<file path="src/rtl/sonar_filter_core.sv">
// Echo-width to millimetre converter with a moving-average window and threshold alarm,
// exposed through the standard MMIO slot interface.
module sonar_filter_core #(
  parameter int DIV_MM   = 583,
  parameter int AVG_LOG2 = 2
) (
  input  logic        clk,
  input  logic        reset,
  input  logic        cs,
  input  logic        read,
  input  logic        write,
  input  logic [4:0]  addr,
  input  logic [31:0] wr_data,
  output logic [31:0] rd_data,
  input  logic [31:0] meas_data,
  input  logic        meas_valid,
  output logic        alarm
);

  localparam int unsigned DEPTH = 1 << AVG_LOG2;
  localparam logic [AVG_LOG2:0] FILL_FULL = {1'b1, {AVG_LOG2{1'b0}}};

  typedef enum logic [1:0] {IDLE, DIV, ACC} state_t;
  state_t state, state_next;

  logic [31:0] dvd, rem, quo, rem_nx;
  logic [32:0] rem_sh, rem_sub;
  logic        q_bit;
  logic [4:0]  iter;

  logic [31:0] last_mm, sum, avg_mm;
  logic [31:0] win [DEPTH];
  logic [AVG_LOG2-1:0] wr_ptr;
  logic [AVG_LOG2:0]   fill;
  logic [15:0] thr_mm;
  logic        new_flag, err, overrun, avg_valid, busy;

  logic wr_en, st_clr, thr_we, filt_clr, accept, timeout;

  assign wr_en    = cs && write;
  assign st_clr   = wr_en && (addr[2:0] == 3'd2) && wr_data[0];
  assign thr_we   = wr_en && (addr[2:0] == 3'd3);
  assign filt_clr = wr_en && (addr[2:0] == 3'd4) && wr_data[0];
  assign accept   = (state == IDLE) && meas_valid && (meas_data != '1);
  assign timeout  = (state == IDLE) && meas_valid && (meas_data == '1);

  assign busy      = (state != IDLE);
  assign avg_mm    = sum >> AVG_LOG2;
  assign avg_valid = (fill == FILL_FULL);

  // Restoring divider step: shift in the next dividend bit, subtract if it fits.
  always_comb begin
    rem_sh  = {rem, dvd[31]};
    rem_sub = rem_sh - 33'(DIV_MM);
    q_bit   = (rem_sh >= 33'(DIV_MM));
    rem_nx  = q_bit ? rem_sub[31:0] : rem_sh[31:0];
  end

  always_comb begin
    state_next = state;
    case (state)
      IDLE:    if (accept) state_next = DIV;
      DIV:     if (iter == 5'd31) state_next = ACC;
      ACC:     state_next = IDLE;
      default: state_next = IDLE;
    endcase
  end

  always_ff @(posedge clk) begin
    if (reset) begin
      state    <= IDLE;
      dvd      <= '0;
      rem      <= '0;
      quo      <= '0;
      iter     <= '0;
      last_mm  <= '0;
      sum      <= '0;
      wr_ptr   <= '0;
      fill     <= '0;
      thr_mm   <= '0;
      new_flag <= 1'b0;
      err      <= 1'b0;
      overrun  <= 1'b0;
      alarm    <= 1'b0;
      for (int unsigned i = 0; i < DEPTH; i++) win[i] <= '0;
    end else begin
      state <= state_next;
      alarm <= avg_valid && (thr_mm != '0) && (avg_mm < {16'b0, thr_mm});

      if (accept) begin
        dvd  <= meas_data;
        rem  <= '0;
        quo  <= '0;
        iter <= '0;
      end else if (state == DIV) begin
        dvd  <= dvd << 1;
        rem  <= rem_nx;
        quo  <= {quo[30:0], q_bit};
        iter <= iter + 5'd1;
      end

      if (state == ACC) last_mm <= quo;

      // A filter clear in the ACC cycle wins over the window update.
      if (filt_clr) begin
        sum    <= '0;
        wr_ptr <= '0;
        fill   <= '0;
        for (int unsigned i = 0; i < DEPTH; i++) win[i] <= '0;
      end else if (state == ACC) begin
        win[wr_ptr] <= quo;
        sum         <= sum - win[wr_ptr] + quo;
        wr_ptr      <= wr_ptr + AVG_LOG2'(1);
        if (fill != FILL_FULL) fill <= fill + (AVG_LOG2+1)'(1);
      end

      if (thr_we) thr_mm <= wr_data[15:0];

      // Sets are assigned after the status clear so they take priority.
      if (st_clr) begin
        new_flag <= 1'b0;
        err      <= 1'b0;
        overrun  <= 1'b0;
      end
      if (state == ACC) new_flag <= 1'b1;
      if (timeout) err <= 1'b1;
      if (meas_valid && busy) overrun <= 1'b1;
    end
  end

  always_comb begin
    rd_data = '0;
    case (addr[2:0])
      3'd0:    rd_data = last_mm;
      3'd1:    rd_data = avg_mm;
      3'd2:    rd_data = {26'b0, overrun, busy, err, alarm, avg_valid, new_flag};
      3'd3:    rd_data = {16'b0, thr_mm};
      default: rd_data = '0;
    endcase
  end

  logic unused;
  assign unused = ^{read, addr[4:3], wr_data[31:16], rem_sub[32]};

endmodule

</file>
<file path="config.mk">
export PLATFORM = asap7
export DESIGN_NAME = sonar_filter_core
export DESIGN_NICKNAME = d
export VERILOG_FILES = /design/src/rtl/sonar_filter_core.sv
export SDC_FILE = /design/constraint.sdc
export NUM_CORES = 1
export LEC_CHECK = 0
export ABC_CLOCK_PERIOD_IN_PS = 570
export BUFFER_PORTS_ARGS = -buffer_cell BUFx2_ASAP7_75t_R
export CAP_MARGIN = 20
export CORE_MARGIN = 1.2
export CORE_UTILIZATION = 50
export CORNER = BC
export DETAILED_ROUTE_END_ITERATION = 16
export MAX_ROUTING_LAYER = M5
export PLACE_DENSITY = 0.69
export SYNTH_ARGS = -nofsm -noshare
export SYNTH_HDL_FRONTEND = slang
export SYNTH_SLANG_ARGS = --single-unit
</file>
<file path="constraint.sdc">
# times in ps, capacitances in fF
create_clock -name clk -period 570 [get_ports clk]
set_input_delay 57 -clock clk [delete_from_list [all_inputs] [get_ports clk]]
set_output_delay 57 -clock clk [all_outputs]
set_load 1 [all_outputs]
</file>
==> run summary, run 1 <==
### Floorplan
* 630 sq um — DIE AREA
* 50.8% — starting density of the core
* 25.1 um — y dimension of the die
* 25.1 um — Die Span X
* 108 — number of top-level pins
* 507 sq um — core area
* 83 — Row Count

### Clock tree
* 0 — number of buffers added for setup after CTS
* 1 — number of levels in the clock H-tree
* BUFx8 — buffer type at the clock tree root
* done — CTS tree
* 3 — buffers from clock root to sink, at most
* 16 ps — clock slew seen by the registers of the worst setup and hold paths
* 18 — CTS Buf Count
* 69 ps — Skew-Pair Late Insertion Delay
* 322 — sink count of the clock tree
* 0 — post-cts hold buffer count
* 0 — post-cts sizing count

### Timing
* false — RSZ-0062 raised after global routing
* 225 ps — Worst-Margin Slew
* 84.9% — post-route clock period utilization
* 29.6% — worst-case headroom to the max-slew limit
* 86.0 ps — Final Worst Setup Slack
* 0 ps — setup TNS
* 0 — final number of hold-violating endpoints
* 7.48 ps — setup clock skew after layout
* 484 ps — minimum period implied by the final worst setup slack
* 0 — count of endpoints failing setup in the final report
* 2.07 GHz — upper clock frequency limit
* 0 — Final Slew Violations

### Logic synthesis
* 39 — Synth cell types
* 258 sq um — post-synthesis instance area
* 2090 — Synth Net Count
* 322 — Yosys reg bits
* 1 — count of synthesis-stage warnings from yosys
* 0.130 sq um — mean instance size in the synthesized netlist
* 1984 — synthesized instance count
* 36.5% — sequential fraction of the synthesis area

### Cells and area
* 31.1% — fraction of layout instances using a drive strength above 1
* 0 — ant diodes
* 93.9 sq um — total area of sequential cells
* 2556 — total of fill cells in the finished design
* 2070 — number of nets at the end of the flow
* 268 sq um — final std cell area, no fill
* 145 sq um — multi-input gate area in the final layout
* 2139 — number of non-filler instances in the completed layout
* 4.14% — Area Growth Syn to Fin

### Power
* 3.09 mV — highest ir drop seen on vdd
* 7610 nW/um^2 — Power per Cell Area
* 0.182 uW — static leakage

### Placement
* 0.650 — Routability Congestion
* 97.0 ps — worst slack after detailed placement
* 2110 — total instance count after detailed placement
* 3710 um — placed wire-length estimate
* 88 — number of buffers added on ports
* 260 sq um — area post-placement

### Routing
* 8.47 — Via density
* 18.1k — Vias
* 5590 um — Total Wirelength
* 4 — first-pass iteration count of the detailed router
* 2.61 um — per-cell routed wire length
* 0 — post-route ant nets
* 0 — count of unresolved DRC violations after routing
* 479 — DRC marker count from the first detailed-route iteration

### Worst setup path
* register — crit path launch type
* 627 ps — required time at the endpoint of the critical path
* 35 — maximum fanout encountered on the critical timing path
* 541 ps — signal arrival time at the worst endpoint
* register — crit path capture type
* register to register — critical setup path kind

### Run
* 0 — Maximum Capacitance Violations

### Global routing
* 8620 um — wire length of the first global-routing pass
* 21.1% — M3 usage in global routing
* 2.23% — routing usage on M4
* 13.3% — overall global routing resource usage
* 0 — Congestion Overflow GR
* 24.6% — global routing M2 resource utilization
* 89 — largest net degree at the start of global routing
* M2 — grt peak-use layer
* 16.5k — number of global-route vias before repair

### Worst hold path
* meas_data[0] — Hold Crit Start
* input pin to register — Min-Delay Path Class

### Run status
* completed — result of the run

state kept, by name, summed over array words and instances (netlist names), 2 cells and up, named ones only:
signal   count
iter         5
state        2
rem         32
wr_ptr       2
fill         3
thr_mm      16
quo         32
last_mm     32
sum         32
dvd         32
win        128
worst paths after layout:
| path | slack, ps | to | cells after the start |
|---|---|---|---|
| max reg2reg | 86 | sum[27] | 12 |
| min | 4 | dvd[0] | 3 |
| min reg2reg | 36 | win[3][29] | 1 |
| max | 86 | sum[27] | 12 |
placed cells by master (no fill, tap or decap), drive strengths merged:
cell	instances
FA	31
AOI211	3
OR5	1
XNOR2	44
OAI21	75
BUF	137
MAJ	42
AOI22	2
OA21	71
AO32	35
AO22	2
CKINVDC	1
OA22	3
NAND2	138
DFFHQN	322
AO21	151
AOI221	1
OR2	14
AND4	31
NAND3	1
OA211	183
AND3	72
OR4	4
AND2	59
OR3	120
NOR2	97
AOI21	29
AND5	9
XOR2	44
INV	185
AO222	1
AO31	2
AO221	7
OA31	1
OAI22	55
worst max-delay path: stages (launching register included):
cell and delay (ps):
DFFHQNx3 87, BUFx6f 33, OA211x2 33, AO21x1 21, FAx1 79, OA211x2 51
OR2x2 17, AO221x1 24, AO221x1 22, AO21x1 23, AO21x1 20, XOR2x2 24
OA211x2 18
metrics by stage:
step	total power [uW]	util, %	hold slack (ps)
after floorplan	1340	-	34.4
after global placement	1380	51.2	35.3
after detailed placement	1390	51.3	35.5
after CTS	2040	52.9	1.92
after global routing	2080	52.9	0.243
final	2040	52.9	4.15
Yosys cell counts:
| cell | number | area (sq um) |
|---|---|---|
| NAND2x1 | 138 | 12.1 |
| AOI211x1 | 3 | 0.525 |
| FAx1 | 31 | 6.33 |
| AOI22x1 | 2 | 0.292 |
| AND4x2 | 4 | 0.467 |
| AND5x1 | 8 | 0.933 |
| DFFHQNx1 | 322 | 93.9 |
| NAND3x1 | 1 | 0.160 |
| AND3x1 | 68 | 5.95 |
| OA211x2 | 183 | 21.3 |
| AOI221x1 | 1 | 0.204 |
| OA21x2 | 71 | 7.25 |
| AND3x2 | 4 | 0.408 |
| OR4x1 | 4 | 0.408 |
| MAJx2 | 42 | 5.51 |
| OA31x2 | 1 | 0.219 |
| AO21x1 | 151 | 13.2 |
| AOI21x1 | 29 | 3.38 |
| AO32x1 | 35 | 4.08 |
| AND5x2 | 1 | 0.292 |
| NOR2x1 | 97 | 8.49 |
| AND4x1 | 27 | 2.76 |
| AO222x2 | 1 | 0.175 |
| OAI22x1 | 55 | 8.02 |
| BUFx2 | 147 | 10.7 |
| OAI21x1 | 75 | 8.75 |
| AO31x2 | 2 | 0.467 |
| OA22x2 | 3 | 0.437 |
| BUFx6f | 2 | 0.292 |
| AO22x1 | 2 | 0.262 |
| XOR2x2 | 44 | 7.06 |
| AO221x1 | 7 | 1.02 |
| OR2x2 | 14 | 1.22 |
| XNOR2x1 | 1 | 0.175 |
| AND2x2 | 59 | 5.16 |
| XNOR2x2 | 43 | 6.90 |
| INVx1 | 185 | 8.09 |
| OR3x1 | 120 | 10.5 |
| OR5x1 | 1 | 0.117 |
routing by layer:
layer / vias up / wire length [um]
M2: 10108 / 2150
M7: - / 0
M3: 1072 / 2750
M1: 6820 / -
M6: 0 / 0
M5: 0 / 154
M4: 125 / 543
final cells by class:
| cell class | count | share of cell area (%) |
|---|---|---|
| flip-flops and latches | 322 | 35.0 |
| multi-input cells | 1328 | 53.9 |
| inverters | 185 | 3.02 |
| well taps | 166 | 1.80 |
| clock inverters | 1 | 0.120 |
| clock buffers | 28 | 2.82 |
| repair buffers | 109 | 3.29 |
logic make-up after synthesis:
| group | synth area share, % |
|---|---|
| xor gates and xnor gates | 5.49 |
| DFF | 36.5 |
| AOI/OAI and AO/OA | 27.0 |
| buffers and inverters | 7.42 |
| adders and majority gates | 4.60 |
| and+or+nand+nor | 19.0 |
power breakdown:
group,leakage (uW),internal (uW),switching [uW]
clock network,0.00758,375,305
registers,0.0531,879,29.7
logic,0.121,245,208
total,0.182,1500,543
Power figures use the tool's default switching activity.
==> run 2, diff against run 1 <==
Settings changed: ABC_CLOCK_PERIOD_IN_PS 570 to 460.
Clock period 570 ps to 460 ps, I/O delays scaled along.
==> run summary, run 2 (synthesis gave the netlist of run 1 again) <==
### Worst setup path
* 517 ps — required time at the endpoint of the critical path, was 627 ps
* 16 — maximum fanout encountered on the critical timing path, was 35
* register — crit path launch type, unchanged
* 507 ps — signal arrival time at the worst endpoint, was 541 ps
* register — crit path capture type, unchanged
* register to register — critical setup path kind, unchanged

### Global routing
* 16.7k — number of global-route vias before repair, was 16.5k
* 0 — Congestion Overflow GR, unchanged
* 13.5% — overall global routing resource usage, was 13.3%
* 8730 um — wire length of the first global-routing pass, was 8620 um
* 73 — largest net degree at the start of global routing, was 89

### Timing
* 97.8% — post-route clock period utilization, was 84.9%
* 200 ps — Worst-Margin Slew, was 225 ps
* 37.5% — worst-case headroom to the max-slew limit, was 29.6%
* 0 — Final Slew Violations, unchanged
* true — RSZ-0062 raised after global routing, was false
* 450 ps — minimum period implied by the final worst setup slack, was 484 ps
* 6.81 ps — setup clock skew after layout, was 7.48 ps
* 2.22 GHz — upper clock frequency limit, was 2.07 GHz
* 0 — count of endpoints failing setup in the final report, unchanged
* 0 — final number of hold-violating endpoints, unchanged
* 0 ps — setup TNS, unchanged

### Routing
* 8.38 — Via density, was 8.47
* 4 — first-pass iteration count of the detailed router, unchanged
* 18.3k — Vias, was 18.1k
* 2790 um — routed wire length on M3, was 2750 um
* 474 — DRC marker count from the first detailed-route iteration, was 479
* 2210 um — routed length on M2, was 2150 um
* 2.59 um — per-cell routed wire length, was 2.61 um
* 0 — count of unresolved DRC violations after routing, unchanged
* 0 — post-route ant nets, unchanged
* 5650 um — Total Wirelength, was 5590 um
* 527 um — total M4 wirelength after detailed routing, was 543 um

### Power
* 34.4% — part of the total power dissipated in the clock network, was 33.3%
* 3.77 mV — highest ir drop seen on vdd, was 3.09 mV
* 0.186 uW — static leakage, was 0.182 uW
* 9510 nW/um^2 — Power per Cell Area, was 7610 nW/um^2
* 26.9% — share of total power consumed by net switching, was 26.6%
* 695 uW — switching power total, was 543 uW
* 1890 uW — Internal Dissipation, was 1500 uW
* 43.5% — sequential share of power, was 44.5%
* 2590 uW — total power consumption of the routed design, was 2040 uW
* 22.1% — combinational cell fraction of total power, was 22.2%

### Cells and area
* 0 — ant diodes, unchanged
* 5.68% — Area Growth Syn to Fin, was 4.14%
* win — Biggest register, unchanged
* DFFHQNx1 — leading cell type in the layout, fill and taps excluded, unchanged
* 321 x DFFHQNx1, 184 x INVx1, 183 x OA211x2, 151 x AO21x1, 137 x NAND2x1 — commonest cells after routing, fill and taps aside, unchanged
* 128 — max FFs per register, unchanged
* 32.6% — fraction of layout instances using a drive strength above 1, was 31.1%
* 272 sq um — final std cell area, no fill, was 268 sq um
* 2113 — number of nets at the end of the flow, was 2070
* 2552 — total of fill cells in the finished design, was 2556

### Clock tree
* 322 — sink count of the clock tree, unchanged
* 1 — number of levels in the clock H-tree, unchanged
* done — CTS tree, unchanged
* 69 ps — Skew-Pair Late Insertion Delay, about the same
* 14 ps — clock slew seen by the registers of the worst setup and hold paths, was 16 ps
* 18 — CTS Buf Count, unchanged
* 3 — buffers from clock root to sink, at most, unchanged
* BUFx8 — buffer type at the clock tree root, unchanged

### Worst hold path
* input pin to register — Min-Delay Path Class, unchanged
* meas_valid — Hold Crit Start, was meas_data[0]

### Floorplan
* 630 sq um — DIE AREA, unchanged
* 108 — number of top-level pins, unchanged
* 25.1 um — y dimension of the die, unchanged
* 83 — Row Count, unchanged
* 507 sq um — core area, unchanged
* 50.8% — starting density of the core, unchanged
* 25.1 um — Die Span X, unchanged

### Placement
* 88 — number of buffers added on ports, unchanged
* 262 sq um — area post-placement, was 260 sq um
* 0.631 — Routability Congestion, was 0.650
* 3910 um — placed wire-length estimate, was 3710 um

### Run status
* completed — result of the run, unchanged

### Run
* 0 — Maximum Capacitance Violations, unchanged

[run 2: changes by cell type in the layout (fill, tap and decap cells not counted), sizes merged]
cell and delta:
BUF +43, INV +3
[run 2: worst paths after layout]
kind / slack, ps / cells past startpoint / endpoint
worst max-delay path: 10 / 14 / sum[27]
worst min-delay path: 5 / 4 / overrun
worst max register to register: 10 / 14 / sum[27]
worst min register to register: 36 / 1 / win[3][11]
[run 2: area by class of cell]
type | instances | area (sq um) | share of cell area, %
Inverter | 185 | 8.11 | 2.98
Timing Repair Buffer | 152 | 12.1 | 4.44
Sequential cell | 322 | 93.9 | 34.5
Clock buffer | 28 | 7.98 | 2.93
Clock inverter | 4 | 0.627 | 0.230
Multi-Input combinational cell | 1328 | 145 | 53.1
Tap cell | 166 | 4.84 | 1.78
[run 2: timing repair]
item | 4_1_cts | 5_1_grt
gates resized for setup | 0 | 0
setup endpoints to repair | 0 | 2
setup buffers | 0 | 5
hold endpoints to repair | 19 | 0
hold buffers | 19 | 0
[run 2: critical path: stages (launching register included)]
cell and delay (ps):
DFFHQNx3 63, BUFx3 32, NAND2x1 8, OA211x2 26, AO21x1 21, FAx1 63, OA211x2 45, AO21x1 21
AO21x1 19, AO221x1 21, AO21x1 24, AO21x1 28, AO21x1 21, XOR2x2 24, OA211x2 18
[run 2: per-layer routing]
layer / up-vias / part of all wire [%] / global-route usage [%]
M5: 0 / 2.2 / 1.52
M7: - / 0 / -
M4: 115 / 9.3 / 2.28
M3: 1038 / 49 / 21.4
M1: 6907 / - / -
M6: 0 / 0 / -
M2: 10250 / 39 / 25.0
[run 2: power by group through the flow]
stage | logic (uW) | registers (uW) | clock network (uW)
final | 572 | 1120 | 890
after global routing | 590 | 1120 | 922
after CTS | 567 | 1130 | 895
after detailed placement | 562 | 1160 | 0
after global placement | 558 | 1160 | 0
after floorplan | 510 | 1150 | 0
[run 2: metrics by stage]
| stage | setup WS, ps | utilization [%] | hold WS (ps) | std cells |
|---|---|---|---|---|
| after global placement | 10.0 | 51.6 | 35.1 | 2129 |
| after CTS | 7.31 | 53.6 | 0.640 | 2180 |
| after floorplan | 1.40 | - | 34.4 | 1984 |
| after detailed placement | 7.13 | 51.6 | 35.5 | 2129 |
| final | 10.1 | 53.7 | 4.67 | 2185 |
| after global routing | -0.692 | 53.7 | 2.62 | 2185 |
==> run 3, diff against run 2 <==
Settings changed: SETUP_SLACK_MARGIN from default to 30.0.
==> run summary, run 3 (synthesis gave the netlist of run 1 again) <==
### Routing
* 541 — DRC marker count from the first detailed-route iteration, was 474
* 4 — first-pass iteration count of the detailed router, unchanged
* 2.55 um — per-cell routed wire length, was 2.59 um
* 18.7k — Vias, was 18.3k
* 0 — count of unresolved DRC violations after routing, unchanged
* 0 — post-route ant nets, unchanged
* 8.33 — Via density, was 8.38
* 5720 um — Total Wirelength, was 5650 um

### Worst setup path
* 3 — buffers plus inverters on the worst setup path, was 1
* compound AO/OA/AOI/OAI gates — kind of cell adding the most delay to the critical path, unchanged
* 517 ps — required time at the endpoint of the critical path, about the same
* FAx1 — slowest cell on the critical path, unchanged
* 53 ps — delay of the slowest critical-path stage, was 63 ps
* register — crit path launch type, unchanged
* 484 ps — signal arrival time at the worst endpoint, was 507 ps
* register to register — critical setup path kind, unchanged
* 8 — maximum fanout encountered on the critical timing path, was 16
* OA211x2 — Crit path top cell by count, was AO21x1
* BUFx6f, BUFx12f, BUFx3, NAND2x1, OA211x2, AO21x1, FAx1, XOR2x2, AND4x1, AOI211x1, OA211x2, OA31x2, OA21x2, OA21x2, XNOR2x2, OA211x2 — critical path, cell by cell, was BUFx3, NAND2x1, OA211x2, AO21x1, FAx1, OA211x2, AO21x1, AO21x1, AO221x1, AO21x1, AO21x1, AO21x1, XOR2x2, OA211x2
* register — crit path capture type, unchanged

### Timing
* 34.3% — worst-case headroom to the max-slew limit, was 37.5%
* 0 — Final Slew Violations, unchanged
* 0 — count of endpoints failing setup in the final report, unchanged
* 0 — final number of hold-violating endpoints, unchanged
* 7.70 ps — worst slack on hold paths, was 4.67 ps
* 6.97 ps — setup clock skew after layout, was 6.81 ps
* 2.34 GHz — upper clock frequency limit, was 2.22 GHz
* 210 ps — Worst-Margin Slew, was 200 ps
* true — RSZ-0062 raised after global routing, unchanged
* 427 ps — minimum period implied by the final worst setup slack, was 450 ps
* 92.9% — post-route clock period utilization, was 97.8%
* 0 ps — setup TNS, unchanged

### Clock tree
* done — CTS tree, unchanged
* 19 — CTS Buf Count, was 18
* 15 ps — clock slew seen by the registers of the worst setup and hold paths, was 14 ps
* 1 — number of levels in the clock H-tree, unchanged
* 3 — buffers from clock root to sink, at most, unchanged
* BUFx8 — buffer type at the clock tree root, unchanged
* 322 — sink count of the clock tree, unchanged
* 69 ps — Skew-Pair Late Insertion Delay, about the same

### Global routing
* 64 — largest net degree at the start of global routing, was 73
* 8790 um — wire length of the first global-routing pass, was 8730 um
* 16.8k — number of global-route vias before repair, was 16.7k
* 0 — Congestion Overflow GR, unchanged
* 13.6% — overall global routing resource usage, was 13.5%

### Floorplan
* 83 — Row Count, unchanged
* 25.1 um — Die Span X, unchanged
* 50.8% — starting density of the core, unchanged
* 507 sq um — core area, unchanged
* 25.1 um — y dimension of the die, unchanged
* 108 — number of top-level pins, unchanged
* 630 sq um — DIE AREA, unchanged

### Run status
* completed — result of the run, unchanged

### Power
* 0.194 uW — static leakage, was 0.186 uW
* 3.75 mV — highest ir drop seen on vdd, was 3.77 mV
* 9210 nW/um^2 — Power per Cell Area, was 9510 nW/um^2

### Cells and area
* 128 — max FFs per register, unchanged
* 7.67% — Area Growth Syn to Fin, was 5.68%
* DFFHQNx1 — leading cell type in the layout, fill and taps excluded, unchanged
* 34.6% — fraction of layout instances using a drive strength above 1, was 32.6%
* win — Biggest register, unchanged
* 0 — ant diodes, unchanged
* 2172 — number of nets at the end of the flow, was 2113
* 321 x DFFHQNx1, 184 x INVx1, 183 x OA211x2, 149 x AO21x1, 137 x NAND2x1 — commonest cells after routing, fill and taps aside, was 321 x DFFHQNx1, 184 x INVx1, 183 x OA211x2, 151 x AO21x1, 137 x NAND2x1

### Placement
* 88 — number of buffers added on ports, unchanged
* 3900 um — placed wire-length estimate, was 3910 um
* 0.630 — Routability Congestion, was 0.631

### Worst hold path
* input pin to register — Min-Delay Path Class, unchanged

### Run
* 0 — Maximum Capacitance Violations, unchanged

[run 3: cell types whose count changed in the layout (fill, tap and decap cells not counted), sizes merged]
cell / delta
BUF: +59
INV: -1
[run 3: metrics by stage]
stage,setup WS [ps],util (%),instance area (sq um),instances,total power (uW)
after global routing,23.8,54.7,277,2243,2610
after floorplan,24.6,-,258,1984,1660
after detailed placement,3.69,51.7,262,2134,1720
final,32.7,54.7,277,2243,2550
after global placement,8.47,51.7,262,2134,1720
after CTS,30.5,53.9,273,2203,2540
[run 3: worst min-delay path, stage by stage]
cell and delay [ps]:
BUFx2 11, AO32x1 15, OA21x2 16
[run 3: final timing paths]
check,startpoint,to,slack (ps),depth (start not counted)
max,register,sum[24],33,16
max reg2reg,register,sum[24],33,16
min,meas_data[20],dvd[20],8,3
min reg2reg,win[3][28],win[3][28],35,1
[run 3: repair_timing]
action,CTS,global route
resized for setup,3,13
hold buffers,20,0
endpoints found under the setup margin,12,12
hold endpoints to repair,19,0
gates cloned,1,2
pin swaps,4,21
setup buffers,16,38
[run 3: final cells by class]
type                    instances  area, sq um
repair buffers                210         17.9
fillers                      2549          230
well taps                     166         4.84
clock buffers                  29         7.32
inverters                     185         8.11
multi-input cells            1328          145
flip-flops and latches        322         93.9
clock inverters                 3        0.467
[run 3: power breakdown]
part	total [uW]	internal, uW	leakage, uW	switching, uW
Combinational	597	325	0.134	272
Sequential	1120	1090	0.0531	35.3
Clock	831	445	0.00736	385
[run 3: per-layer routing]
metal	GRT usage, %	wire, um	part of all wire (%)	vias up
M1	-	-	-	7024
M2	24.7	2200	38	10442
M3	21.8	2850	50	1090
M4	2.37	540	9.4	130
M5	1.60	128	2.2	0
M6	-	0	0	0
M7	-	0	0	-
